$ cat src/rtl/tdm_mux4_tx_if.sv
// Bus bundle between a frame source and the 4-slot TDM transmitter.
// The source drives the frame words and load; the transmitter drives the slot bus back.
interface tdm_mux4_tx_if #(
  parameter int W = 8
);
  logic [W-1:0] I0;
  logic [W-1:0] I1;
  logic [W-1:0] I2;
  logic [W-1:0] I3;
  logic         load;
  logic         ready;
  logic [W-1:0] Y;
  logic         S0;
  logic         S1;
  logic         valid;
  logic         sync;

  modport master (
    output I0, I1, I2, I3, load,
    input  ready, Y, S0, S1, valid, sync
  );

  modport slave (
    input  I0, I1, I2, I3, load,
    output ready, Y, S0, S1, valid, sync
  );
endinterface

$ cat src/rtl/tdm_mux4_tx.sv
// Four-slot time-division transmitter: latches a frame of four words and sends
// them one slot at a time on Y, with demux selects, frame sync and load handshake.
//
// state | meaning
// ------+--------------------------------------------------------------
// IDLE  | no frame in flight; ready=1, outputs parked at zero
// SEND  | frame in flight; slot/hold walk through 4 x SLOT_HOLD cycles
module tdm_mux4_tx #(
  parameter int W         = 8,
  parameter int SLOT_HOLD = 1
) (
  input  logic          clk,
  input  logic          rst,
  tdm_mux4_tx_if.slave  bus
);

  localparam int            HW        = $clog2(SLOT_HOLD) + 1;
  localparam logic [HW-1:0] HOLD_LAST = HW'(SLOT_HOLD - 1);

  typedef enum logic {
    IDLE = 1'b0,
    SEND = 1'b1
  } state_t;

  state_t        state;
  state_t        nxt_state;
  logic [1:0]    slot;
  logic [1:0]    nxt_slot;
  logic [HW-1:0] hold;
  logic [HW-1:0] nxt_hold;
  logic [W-1:0]  frame     [4];
  logic [W-1:0]  nxt_frame [4];
  logic          accept;

  logic          ready_r;
  logic          valid_r;
  logic [W-1:0]  y_r;
  logic          s0_r;
  logic          s1_r;
  logic          sync_r;

  // Acceptance uses the registered ready, so load never reaches an output
  // combinationally and a load during the first post-reset cycle is ignored.
  always_comb begin
    nxt_state = state;
    nxt_slot  = slot;
    nxt_hold  = hold;
    nxt_frame = frame;
    accept    = ready_r & bus.load;

    if (accept) begin
      nxt_state    = SEND;
      nxt_slot     = 2'd0;
      nxt_hold     = '0;
      nxt_frame[0] = bus.I0;
      nxt_frame[1] = bus.I1;
      nxt_frame[2] = bus.I2;
      nxt_frame[3] = bus.I3;
    end else if (state == SEND) begin
      if (hold == HOLD_LAST) begin
        nxt_hold = '0;
        if (slot == 2'd3) begin
          nxt_state = IDLE;
          nxt_slot  = 2'd0;
        end else begin
          nxt_slot = slot + 2'd1;
        end
      end else begin
        nxt_hold = hold + HW'(1);
      end
    end
  end

  // Outputs are registered from the next-state values so they line up with
  // state/slot/hold in the same cycle.
  always_ff @(posedge clk or posedge rst) begin
    if (rst) begin
      state   <= IDLE;
      slot    <= 2'd0;
      hold    <= '0;
      frame   <= '{default: '0};
      ready_r <= 1'b0;
      valid_r <= 1'b0;
      y_r     <= '0;
      s0_r    <= 1'b0;
      s1_r    <= 1'b0;
      sync_r  <= 1'b0;
    end else begin
      state   <= nxt_state;
      slot    <= nxt_slot;
      hold    <= nxt_hold;
      frame   <= nxt_frame;
      ready_r <= (nxt_state == IDLE) ||
                 ((nxt_slot == 2'd3) && (nxt_hold == HOLD_LAST));
      valid_r <= (nxt_state == SEND);
      y_r     <= (nxt_state == SEND) ? nxt_frame[nxt_slot] : '0;
      s0_r    <= (nxt_state == SEND) & nxt_slot[1];
      s1_r    <= (nxt_state == SEND) & nxt_slot[0];
      sync_r  <= (nxt_state == SEND) && (nxt_slot == 2'd0) && (nxt_hold == '0);
    end
  end

  assign bus.ready = ready_r;
  assign bus.valid = valid_r;
  assign bus.Y     = y_r;
  assign bus.S0    = s0_r;
  assign bus.S1    = s1_r;
  assign bus.sync  = sync_r;

endmodule

$ cat src/flat_wrapper.sv
// flat-port wrapper written by rule: the top's interface ports become plain ports
module tdm_mux4_tx_flat 
#(
  parameter int W         = 8,
  parameter int SLOT_HOLD = 1
)
  (clk, rst, bus_I0, bus_I1, bus_I2, bus_I3, bus_load, bus_ready, bus_Y, bus_S0, bus_S1, bus_valid, bus_sync);
  tdm_mux4_tx_if #(.W(W)) bus_i ();
  input  logic clk;
  input  logic rst;
  input wire logic [$bits(bus_i.I0)-1:0] bus_I0;
  input wire logic [$bits(bus_i.I1)-1:0] bus_I1;
  input wire logic [$bits(bus_i.I2)-1:0] bus_I2;
  input wire logic [$bits(bus_i.I3)-1:0] bus_I3;
  input wire logic [$bits(bus_i.load)-1:0] bus_load;
  output wire logic [$bits(bus_i.ready)-1:0] bus_ready;
  output wire logic [$bits(bus_i.Y)-1:0] bus_Y;
  output wire logic [$bits(bus_i.S0)-1:0] bus_S0;
  output wire logic [$bits(bus_i.S1)-1:0] bus_S1;
  output wire logic [$bits(bus_i.valid)-1:0] bus_valid;
  output wire logic [$bits(bus_i.sync)-1:0] bus_sync;
  assign bus_i.I0 = bus_I0;
  assign bus_i.I1 = bus_I1;
  assign bus_i.I2 = bus_I2;
  assign bus_i.I3 = bus_I3;
  assign bus_i.load = bus_load;
  assign bus_ready = bus_i.ready;
  assign bus_Y = bus_i.Y;
  assign bus_S0 = bus_i.S0;
  assign bus_S1 = bus_i.S1;
  assign bus_valid = bus_i.valid;
  assign bus_sync = bus_i.sync;
  tdm_mux4_tx #(.W(W), .SLOT_HOLD(SLOT_HOLD)) u_core (.clk(clk), .rst(rst), .bus(bus_i));
endmodule
$ cat config.mk
export PLATFORM = ihp-sg13g2
export DESIGN_NAME = tdm_mux4_tx_flat
export DESIGN_NICKNAME = d
export VERILOG_FILES = /design/src/rtl/tdm_mux4_tx_if.sv /design/src/rtl/tdm_mux4_tx.sv /design/src/flat_wrapper.sv
export SDC_FILE = /design/constraint.sdc
export NUM_CORES = 1
export LEC_CHECK = 0
export BUFFER_PORTS_ARGS = -buffer_cell sg13g2_buf_1
export CORE_MARGIN = 24
export CORE_UTILIZATION = 35
export CTS_CLUSTER_SIZE = 6
export DETAILED_ROUTE_END_ITERATION = 10
export SYNTH_ARGS = -nofsm -noshare
export SYNTH_HDL_FRONTEND = slang
export SYNTH_SLANG_ARGS = --single-unit
$ cat constraint.sdc
create_clock -name clk -period 2.91 [get_ports clk]
set_input_delay 0.291 -clock clk [delete_from_list [all_inputs] [get_ports clk]]
set_output_delay 0.291 -clock clk [all_outputs]
set_load 0.05 [all_outputs]
$ cat ihp-sg13g2_excerpts/config.mk
# Some lines of ihp-sg13g2/config.mk
# The design's config.mk overrides what is set with ?=.
export DONT_USE_CELLS += \
sg13g2_lgcp_1 \
sg13g2_sighold \
sg13g2_slgcp_1 \
sg13g2_dfrbp_2
export IO_PLACER_V ?= Metal2
export IO_PLACER_H ?= Metal3
export CORE_MARGIN ?= 17.5
export PLACE_DENSITY ?= 0.65
export MIN_ROUTING_LAYER    ?= Metal2
export MAX_ROUTING_LAYER    ?= Metal5
$ cat ihp-sg13g2_excerpts/tech.lef
# Some lines of ihp-sg13g2/lef/sg13g2_tech.lef
LAYER Metal1
  TYPE ROUTING ;
  DIRECTION HORIZONTAL ;
  PITCH 0.42 ;
  WIDTH 0.16 ;
END Metal1
LAYER Metal2
  TYPE ROUTING ;
  DIRECTION VERTICAL ;
  PITCH 0.48 ;
  WIDTH 0.20 ;
END Metal2
LAYER Metal3
  TYPE ROUTING ;
  DIRECTION HORIZONTAL ;
  PITCH 0.42 ;
  WIDTH 0.20 ;
END Metal3
LAYER Metal4
  TYPE ROUTING ;
  DIRECTION VERTICAL ;
  PITCH 0.48 ;
  WIDTH 0.20 ;
END Metal4
LAYER Metal5
  TYPE ROUTING ;
  DIRECTION HORIZONTAL ;
  PITCH 0.42 ;
  WIDTH 0.20 ;
END Metal5
# Some lines of ihp-sg13g2/lef/sg13g2_stdcell.lef
SITE CoreSite
  CLASS CORE ;
  SIZE 0.48 BY 3.78 ;
END CoreSite
$ cat ihp-sg13g2_excerpts/setRC.tcl
# Some lines of ihp-sg13g2/setRC.tcl
# Resistance in kohm and capacitance in pF, per um of wire. Final timing uses extracted values instead.
set_layer_rc -layer Metal2 -resistance 2.53519E-03 -capacitance 1.69121E-04
set_layer_rc -layer Metal3 -resistance 1.54329E-03 -capacitance 1.82832E-04
set_layer_rc -layer Metal4 -resistance 6.31424E-04 -capacitance 1.66454E-04
set_layer_rc -layer Metal5 -resistance 6.84051E-04 -capacitance 8.57431E-05
set_wire_rc -signal -resistance 2.07259E-03 -capacitance 1.73072E-04
set_wire_rc -clock -resistance 2.48603E-03 -capacitance 1.44812E-04
$ cat ihp-sg13g2_excerpts/cells.lib
/* Parts of the Liberty data used for synthesis and timing (excerpt, values as in the source).
   Cells: for some kinds of gate, the type with the most total area after synthesis. It also covers
   part of the worst setup path after synthesis. Delay tables are given for some arcs of that path.
   Other cells, attributes and tables are omitted. */
/* ihp-sg13g2/lib/sg13g2_stdcell_typ_1p20V_25C.lib */
library (sg13g2_stdcell_typ_1p20V_25C) {
  delay_model : table_lookup;
  capacitive_load_unit (1,pf);
  leakage_power_unit : "1pW";
  time_unit : "1ns";
  voltage_unit : "1V";
  input_threshold_pct_fall : 50;
  input_threshold_pct_rise : 50;
  nom_temperature : 25;
  nom_voltage : 1.2;
  output_threshold_pct_fall : 50;
  output_threshold_pct_rise : 50;
  slew_lower_threshold_pct_fall : 20;
  slew_lower_threshold_pct_rise : 20;
  slew_upper_threshold_pct_fall : 80;
  slew_upper_threshold_pct_rise : 80;
  operating_conditions (sg13g2_stdcell_typ_1p20V_25C) {
    process : 1;
    temperature : 25;
    voltage : 1.2;
  }
  lu_table_template (TIMING_DELAY_7x7ds1) {
    variable_1 : input_net_transition;
    variable_2 : total_output_net_capacitance;
  }
  cell (sg13g2_a21o_1) {
    area : 12.7008;
    cell_leakage_power : 158.296;
    pin (X) {
      direction : "output";
      function : "((A1*A2)+B1)";
      max_capacitance : 0.3;
    }
    pin (A1) {
      direction : "input";
      capacitance : 0.00271758;
    }
    pin (A2) {
      direction : "input";
      capacitance : 0.00280734;
    }
    pin (B1) {
      direction : "input";
      capacitance : 0.00263163;
    }
  }
  cell (sg13g2_and2_1) {
    area : 9.072;
    cell_leakage_power : 137.61;
    pin (X) {
      direction : "output";
      function : "(A*B)";
      max_capacitance : 0.3;
    }
    pin (A) {
      direction : "input";
      capacitance : 0.00254256;
    }
    pin (B) {
      direction : "input";
      capacitance : 0.00253612;
    }
  }
  cell (sg13g2_dfrbpq_1) {
    area : 48.9888;
    cell_leakage_power : 510.516;
    pin (Q) {
      direction : "output";
      function : "IQ";
      max_capacitance : 0.3;
    }
    pin (CLK) {
      direction : "input";
      capacitance : 0.00276968;
    }
    pin (D) {
      direction : "input";
      capacitance : 0.00141962;
    }
    pin (RESET_B) {
      direction : "input";
      capacitance : 0.00508666;
    }
    ff (IQ,IQN) {
      clear : "RESET_B'";
      clocked_on : "CLK";
      next_state : "D";
    }
  }
  cell (sg13g2_inv_1) {
    area : 5.4432;
    pin (Y) {
      direction : "output";
      function : "!(A)";
      max_capacitance : 0.3;
      timing () {
        related_pin : "A";
        timing_sense : negative_unate;
        timing_type : combinational;
        cell_fall (TIMING_DELAY_7x7ds1) {
          index_1 ("0.0186, 0.0966, 0.174, 0.3294, 0.6408, 1.263, 2.5074");
          index_2 ("0.001, 0.0234, 0.039, 0.0648, 0.108, 0.18, 0.3");
          values ( \
            "0.0198838, 0.0721482, 0.106608, 0.163526, 0.258838, 0.417664, 0.68239", \
            "0.0396842, 0.11785, 0.155482, 0.21366, 0.309006, 0.467732, 0.732414", \
            "0.0504068, 0.151895, 0.196172, 0.259858, 0.357974, 0.517016, 0.781368", \
            "0.0639681, 0.20284, 0.259958, 0.33725, 0.447722, 0.613551, 0.87889", \
            "0.0825663, 0.278092, 0.355484, 0.457674, 0.59548, 0.788178, 1.07181", \
            "0.10692, 0.382434, 0.493138, 0.633677, 0.820791, 1.06594, 1.40599", \
            "0.138582, 0.518518, 0.678865, 0.883179, 1.1421, 1.4823, 1.92415" \
          );
        }
      }
    }
    pin (A) {
      direction : "input";
      capacitance : 0.00286745;
    }
  }
  cell (sg13g2_mux2_1) {
    area : 18.144;
    cell_leakage_power : 246.339;
    pin (X) {
      direction : "output";
      function : "(!S*A0)+(S*A1)";
      max_capacitance : 0.3;
    }
    pin (A0) {
      direction : "input";
      capacitance : 0.00278055;
    }
    pin (A1) {
      direction : "input";
      capacitance : 0.00288461;
    }
    pin (S) {
      direction : "input";
      capacitance : 0.00505031;
    }
  }
  cell (sg13g2_nor4_2) {
    area : 21.7728;
    pin (Y) {
      direction : "output";
      function : "!(A+B+C+D)";
      max_capacitance : 0.6;
      timing () {
        related_pin : "A";
        timing_sense : negative_unate;
        timing_type : combinational;
        cell_rise (TIMING_DELAY_7x7ds1) {
          index_1 ("0.0186, 0.0966, 0.174, 0.3294, 0.6408, 1.263, 2.5074");
          index_2 ("0.001, 0.0468, 0.078, 0.1296, 0.216, 0.36, 0.6");
          values ( \
            "0.111204, 0.386114, 0.570494, 0.875226, 1.38517, 2.23498, 3.65122", \
            "0.13666, 0.41212, 0.597162, 0.9026, 1.41326, 2.26325, 3.67965", \
            "0.153314, 0.431654, 0.616906, 0.92241, 1.43355, 2.28362, 3.69974", \
            "0.175937, 0.465974, 0.651832, 0.95763, 1.47227, 2.31937, 3.73643", \
            "0.202236, 0.523651, 0.715443, 1.02435, 1.53574, 2.3867, 3.80406", \
            "0.226634, 0.61119, 0.819002, 1.14323, 1.66535, 2.51877, 3.93516", \
            "0.251214, 0.738489, 0.981652, 1.3404, 1.89618, 2.77534, 4.20275" \
          );
        }
      }
    }
    pin (A) {
      direction : "input";
      capacitance : 0.00575888;
    }
    pin (B) {
      direction : "input";
      capacitance : 0.00571716;
    }
    pin (C) {
      direction : "input";
      capacitance : 0.00567206;
    }
    pin (D) {
      direction : "input";
      capacitance : 0.00553397;
    }
  }
  cell (sg13g2_o21ai_1) {
    area : 9.072;
    cell_leakage_power : 126.64;
    pin (Y) {
      direction : "output";
      function : "!((A1+A2)*B1)";
      max_capacitance : 0.3;
    }
    pin (A1) {
      direction : "input";
      capacitance : 0.00337155;
    }
    pin (A2) {
      direction : "input";
      capacitance : 0.0033406;
    }
    pin (B1) {
      direction : "input";
      capacitance : 0.00320963;
    }
  }
  cell (sg13g2_or4_1) {
    area : 14.5152;
    pin (X) {
      direction : "output";
      function : "(A+B+C+D)";
      max_capacitance : 0.3;
      timing () {
        related_pin : "A";
        timing_sense : positive_unate;
        timing_type : combinational;
        cell_rise (TIMING_DELAY_7x7ds1) {
          index_1 ("0.0186, 0.0966, 0.174, 0.3294, 0.6408, 1.263, 2.5074");
          index_2 ("0.001, 0.0234, 0.039, 0.0648, 0.108, 0.18, 0.3");
          values ( \
            "0.06755, 0.137191, 0.181376, 0.253754, 0.374124, 0.573957, 0.906342", \
            "0.11063, 0.180118, 0.224318, 0.296609, 0.416869, 0.616705, 0.949453", \
            "0.140399, 0.211122, 0.255161, 0.327415, 0.4478, 0.64793, 0.980178", \
            "0.184615, 0.257854, 0.301954, 0.374176, 0.493989, 0.693907, 1.02624", \
            "0.248172, 0.327626, 0.371061, 0.442376, 0.561968, 0.76142, 1.09428", \
            "0.332835, 0.426097, 0.469026, 0.540406, 0.659836, 0.858602, 1.19016", \
            "0.443045, 0.556903, 0.60382, 0.675126, 0.794658, 0.993537, 1.32518" \
          );
        }
      }
    }
    pin (A) {
      direction : "input";
      capacitance : 0.00258785;
    }
    pin (B) {
      direction : "input";
      capacitance : 0.00249715;
    }
    pin (C) {
      direction : "input";
      capacitance : 0.00246439;
    }
    pin (D) {
      direction : "input";
      capacitance : 0.00238229;
    }
  }
}
=== Word level (Yosys, flattened, before mapping) ===
Index checks and enable logic that the tools add are counted.
W data, S select, Z words.

* $lt $le $gt $ge: 1
* Bitwise logic cells: 6
* Reductions and logical operators: 5
* Muxes and demuxes: 16
* Add/sub/neg operators: 2
* Eq/ne operators: 2

{| class="wikitable"
|+ Operators with widths
! kind !! count
|-
| $mux W32 || 1
|-
| $mux W8 || 3
|-
| $bmux W8 S2 || 1
|-
| $mux W2 || 4
|-
| $mux W1 || 7
|-
| $eq A2 B2 Y1 const B || 2
|-
| $and A1 B1 Y1 || 3
|-
| $ge A3 B3 Y1 const B || 1
|-
| $logic_and A1 B1 Y1 || 3
|-
| $not A2 Y3 || 1
|-
| $add A2 B1 Y2 const B || 1
|-
| $logic_not A2 Y1 || 1
|-
| $not A1 Y1 || 2
|-
| $add A1 B1 Y1 const B || 1
|-
| $logic_or A1 B1 Y1 || 1
|}

* Register bits after elaboration: 48
* Output and inout bits: 13
* Input port bits: 35

=== Longest topological paths before layout ===
* Depth after elaboration: 10
* Gate-level depth with buffers: 6

=== Worst setup path after synthesis ===
Ideal clock, no wire load.

* Kind: register to register
* From: reg u_core.state
* To: reg u_core.y_r[6] (netlist: u_core.bus.Y[6])
* Arrival: 1028 ps
* Buffers on the path: 0
* Setup time: 116 ps
* Data required time: 2794 ps
* Setup slack: 1766 ps
* Stages on the path, launching flop included: 5
* Cell sequence: dfrbpq_1 inv_1 nor4_2 a21o_1 or4_1

* Longest elaborated chain between the ends: 7
* Elaborated cells on any way between the ends: 9

{| class="wikitable"
|+ RTL lines
! item !! line !! text
|-
| start, declared || tdm_mux4_tx.sv:25 || <nowiki>state_t state;</nowiki>
|-
| start signal, assigned || tdm_mux4_tx.sv:89 || <nowiki>state <= nxt_state;</nowiki>
|-
| $mux W2 || tdm_mux4_tx.sv:59 || <nowiki>end else if (state == SEND) begin</nowiki>
|-
| $mux W2 || tdm_mux4_tx.sv:51 || <nowiki>if (accept) begin</nowiki>
|-
| $not A2 Y3 (implied by the code) || tdm_mux4_tx.sv:96 || <nowiki>y_r <= (nxt_state == SEND) ? nxt_frame[nxt_slot] : '0;</nowiki>
|-
| $bmux W8 S2 || tdm_mux4_tx.sv:96 ||
|-
| $mux W8 (implied by the code) (2 in series) || tdm_mux4_tx.sv:96 ||
|-
| $mux W8 * || tdm_mux4_tx.sv:96 ||
|-
| end signal, assigned || tdm_mux4_tx.sv:96 ||
|-
| end, declared || tdm_mux4_tx.sv:37 || <nowiki>logic [W-1:0] y_r;</nowiki>
|}

Mark *: on every way between the ends. The rest lies on a longest branch, timed or not. The select of a mux whose other input is x is not followed.

=== Worst setup path after layout ===
* From: reg u_core.ready_r (netlist: u_core.bus.ready)
* To: reg u_core.y_r[6] (netlist: u_core.bus.Y[6])

* Longest elaborated chain between the ends: 7
* Elaborated cells on any way between the ends: 9

{| class="wikitable"
|+ RTL lines
! item !! line !! text
|-
| start, declared || tdm_mux4_tx.sv:35 || <nowiki>logic ready_r;</nowiki>
|-
| start signal, assigned || tdm_mux4_tx.sv:93 || <nowiki>ready_r <= (nxt_state == IDLE) ||</nowiki>
|-
| $and A1 B1 Y1 * || tdm_mux4_tx.sv:49 || <nowiki>accept = ready_r & bus.load;</nowiki>
|-
| $mux W2 || tdm_mux4_tx.sv:51 ||
|-
| $not A2 Y3 (implied by the code) || tdm_mux4_tx.sv:96 ||
|-
| $bmux W8 S2 || tdm_mux4_tx.sv:96 ||
|-
| $mux W8 (implied by the code) (2 in series) || tdm_mux4_tx.sv:96 ||
|-
| $mux W8 * || tdm_mux4_tx.sv:96 ||
|}

Marked as above.

=== Use of the excerpt's cells after synthesis ===
{| class="wikitable"
|+ Cells by type
! cell type !! count !! area of all instances (µm²)
|-
| dfrbpq_1 || 48 || 2351.5
|-
| a21o_1 || 16 || 203.2
|-
| mux2_1 || 9 || 163.3
|-
| o21ai_1 || 18 || 163.3
|-
| and2_1 || 17 || 154.2
|-
| or4_1 || 8 || 116.1
|-
| inv_1 || 19 || 103.4
|-
| nor4_2 || 2 || 43.5
|-
| types not in the excerpt (16) || 72 || 658.6
|-
| total || 209 || 3957.2
|}

=== Cell delays on the worst setup path before layout ===
Ideal clock, no wire load.

* Kind: register to register
* Launch clock arrival: 0.0000 ns

{| class="wikitable"
|+ Arcs
! cell type !! arc !! transitions !! input transition (ns) !! fanout !! load (pF) !! cell delay (ns)
|-
| dfrbpq_1 || CLK->Q || rise->rise || 0.0000 || 6 || 0.0648 || 0.3277
|-
| inv_1 || A->Y || rise->fall || 0.2690 || 6 || 0.0234 || 0.1828
|-
| nor4_2 || A->Y || fall->rise || 0.1308 || 8 || 0.0228 || 0.2758
|-
| a21o_1 || A2->X || rise->rise || 0.2535 || 1 || 0.0026 || 0.1661
|-
| or4_1 || A->X || rise->rise || 0.0315 || 1 || 0.0014 || 0.0759
|}

* Arrival: 1.0283 ns
* Data required time: 2.7940 ns
* Setup slack: 1.7657 ns

==> impl_metrics.csv <==
group,metric,value,unit
clocking,cts.sinks,48,
synthesis,syn_nets,244,
synthesis,synth_area_per_cell,18.9,um^2
clocking,insertion_delay,0.23,ns
sta,fin_crit,1.41,ns
sta,fmax,0.709,GHz
sta,fin_setup_tns,0,ns
sta,tightest_slew,0.420,ns
synthesis,synth_top_area_cell,"dfrbpq_1",
critical_path,required,3.03,ns
sta,fin_crit_sh,48.5,%
synthesis,ys_types,24,
floorplan,ioPinCount,48,
detailed_routing,vias,1672,
floorplan,initial_core_util,36.6,%
synthesis,syn-cell-area,0.00396,mm^2
critical_path,path_max_fanout,8,
global_route,grt-ovfl-total,0,
floorplan,die-area,0.0238,mm^2
floorplan,placeableCoreArea,0.0108,mm^2
sta,timing.final.max_slew_violations,0,
clocking,cts-resized-gates,0,
outcome,status,"complete, no violations",
sta,rsz0062_at_grt,"false",
power_and_ir_drop,leakage,412,nW
sta,setup_violations,0,
detailed_routing,wl_metal2,3830,um
critical_path,crit_arrival,1.54,ns
sta,fanout_violations,0,
critical_path,crit_path_end,"u_core.bus.Y[6]",
detailed_routing,routedWlPerCell,27.8,um
synthesis,ys_top_cells_by_area,"dfrbpq_1 (59%), a21o_1 (5.1%), mux2_1 (4.1%), o21ai_1 (4.1%), and2_1 (3.9%)",
clocking,hold_buffers,0,
global_route,grt_pass1_wl,11800,um
sta,maxSlewHeadroom,83.2,%
critical_path,reg2regPathDepth,6,
cells_and_area,final_net_count,311,
cells_and_area,antenna_cells,0,
global_route,grtUsageTotal,4.55,%
critical_path,cp-start-kind,"flop",
critical_path,reg2reg_slack,1.50,ns
global_route,grt_antenna_before_repair,0,
detailed_routing,route.metal3.wl,3760,um
placed_design,io_buffers,47,
clocking,cts_made_buffers,9,
clocking,cts_buffer_depth,2,
power_and_ir_drop,p_per_area,518,mW/mm^2
synthesis,ys.flop_type,"dfrbpq_1",
synthesis,yosysMostFrequentCell,"dfrbpq_1",
floorplan,die_h,154,um
clocking,cts_tree,"done",
clocking,clockRootBuffer,"buf_4",
run,cap_violations,0,
detailed_routing,drt_iter0_drc,57,
synthesis,synth-warning-count,1,
synthesis,synth-seq-area-share,59.4,%
critical_path,endpoint_kind,"flop",
clocking,clk_pin_slew_worst_paths,0.05,ns
floorplan,rows,27,
cells_and_area,post-route-util,41.2,%
detailed_routing,drt-vias-per-instance,6.10,
cells_and_area,area_growth,12.7,%
synthesis,synth_top_area_share,59.4,%
detailed_routing,ant_nets,0,
critical_path,path_class,"reg -> reg",
power_and_ir_drop,ir_worst_vdd,2960,uV
critical_path,reg2reg_from,"u_core.bus.ready",
clocking,cts_setup_buffers,0,
synthesis,synth.top_cells.by_count,"dfrbpq_1 (48), nand2_1 (20), inv_1 (19)",
floorplan,taps,0,
sta,hold_viol_final,0,
detailed_routing,wl_metal4,39,um
critical_path,r2r_end,"u_core.bus.Y[6]",
floorplan,fp.dieW,154,um
detailed_routing,firstDrtPassIters,4,
detailed_routing,wl,7630,um
placed_design,globalplace.congestion,0.489,
clocking,htree_levels,3,
sta,fin_skew,0.00522,ns
cells_and_area,drive_above_1_share,4.38,%
min_path,hold_class,"in -> reg",
global_route,grt_pass1_vias,1835,
synthesis,ys_ff_latch,48,
global_route,grt_max_degree,9,
detailed_routing,drc_errors,0,
synthesis,postSynthCellCount,209,
placed_design,dpl.hpwl,6170,um
critical_path,setup.worst_path.start,"u_core.bus.ready",
==> report_power, final <==
| group | internal [mW] | switching (mW) |
|---|---|---|
| clock | 0.114 | 0.134 |
| combinational | 0.257 | 0.407 |
| sequential | 1.31 | 0.0910 |
| total | 1.68 | 0.632 |
==> through the flow <==
step / hold slack (ns) / power [mW] / setup WS [ns] / cells / instance area (um^2)
after global routing: 0.178 / 2.44 / 1.33 / 274 / 4460
after detailed placement: 0.296 / 2.08 / 1.30 / 265 / 4330
after floorplan: 0.279 / 1.91 / 1.57 / 209 / 3960
after CTS: 0.201 / 2.33 / 1.46 / 274 / 4460
after global placement: 0.296 / 2.07 / 1.37 / 265 / 4330
final: 0.212 / 2.31 / 1.50 / 274 / 4460
==> routing by layer <==
layer | GRT usage, % | vias up | share of wire [%]
Metal1 | - | 883 | -
Metal2 | 10.6 | 777 | 50
Metal3 | 7.85 | 12 | 49
Metal4 | 0 | 0 | 0.51
Metal5 | 0 | - | 0
==> worst max-delay path, stage by stage (launching register included) <==
cell	delay (ns)
dfrbpq_1	0.19
and2_1	0.12
buf_1	0.16
buf_1	0.18
nor4_2	0.37
a21o_1	0.20
or4_1	0.08
==> cell type report <==
| cell class | instances | area (um^2) |
|---|---|---|
| clock buffer | 9 | 131 |
| multi-input combinational | 131 | 1390 |
| sequential | 48 | 2350 |
| inverter | 19 | 103 |
| timing repair buffer | 67 | 486 |
| fill | 687 | 6360 |
==> worst min-delay path by stage <==
| stage | start | endpoint | slack [ns] | depth (start not counted) |
|---|---|---|---|---|
| 2_1_floorplan | u_core.frame[10] | u_core.frame[10] | 0.28 | 2 |
| 3_3_place_gp | u_core.frame[14] | u_core.frame[14] | 0.30 | 2 |
| 3_5_place_dp | u_core.frame[14] | u_core.frame[14] | 0.30 | 2 |
| 4_1_cts | bus_I2[5] | u_core.frame[13] | 0.20 | 3 |
| 5_1_grt | bus_I2[0] | u_core.frame[8] | 0.18 | 3 |
| 6_report | bus_I2[5] | u_core.frame[13] | 0.21 | 3 |
==> cell families (layout without fill, tap and decap cells) <==
logic type / Yosys count / after routing / share of synthesized area [%]
mux: 9 / 9 / 4.13
buf+inv: 30 / 95 / 5.46
simple gates: 75 / 75 / 18.3
xor+xnor: 3 / 3 / 1.10
compound gates: 44 / 44 / 11.6
flops: 48 / 48 / 59.4
==> state kept, by name, indices dropped and copies added (netlist names) <==
signal and count:
u_core.frame 32, u_core.bus.S1 1, u_core.state 1, u_core.bus.S0 1, u_core.bus.ready 1, u_core.bus.Y 8, u_core.hold 1, u_core.slot 2
u_core.bus.sync 1
==> layout by cell type (no fill, tap or decap) <==
master	netlist	routed
a21o_1	16	16
a21oi_1	10	10
and2_1	17	17
and3_1	1	1
buf_1	4	67
buf_4	1	9
dfrbpq_1	48	48
inv_1	19	19
mux2_1	9	9
nand2_1	20	20
nand2b_1	3	3
nand3_1	1	1
nand4_1	8	8
nor2_1	5	5
nor2b_1	1	1
nor2b_2	1	1
nor3_1	8	8
nor4_2	2	2
o21ai_1	18	18
or4_1	8	8
xnor2_1	2	2
xor2_1	1	1
Power figures use the tool's default switching activity.
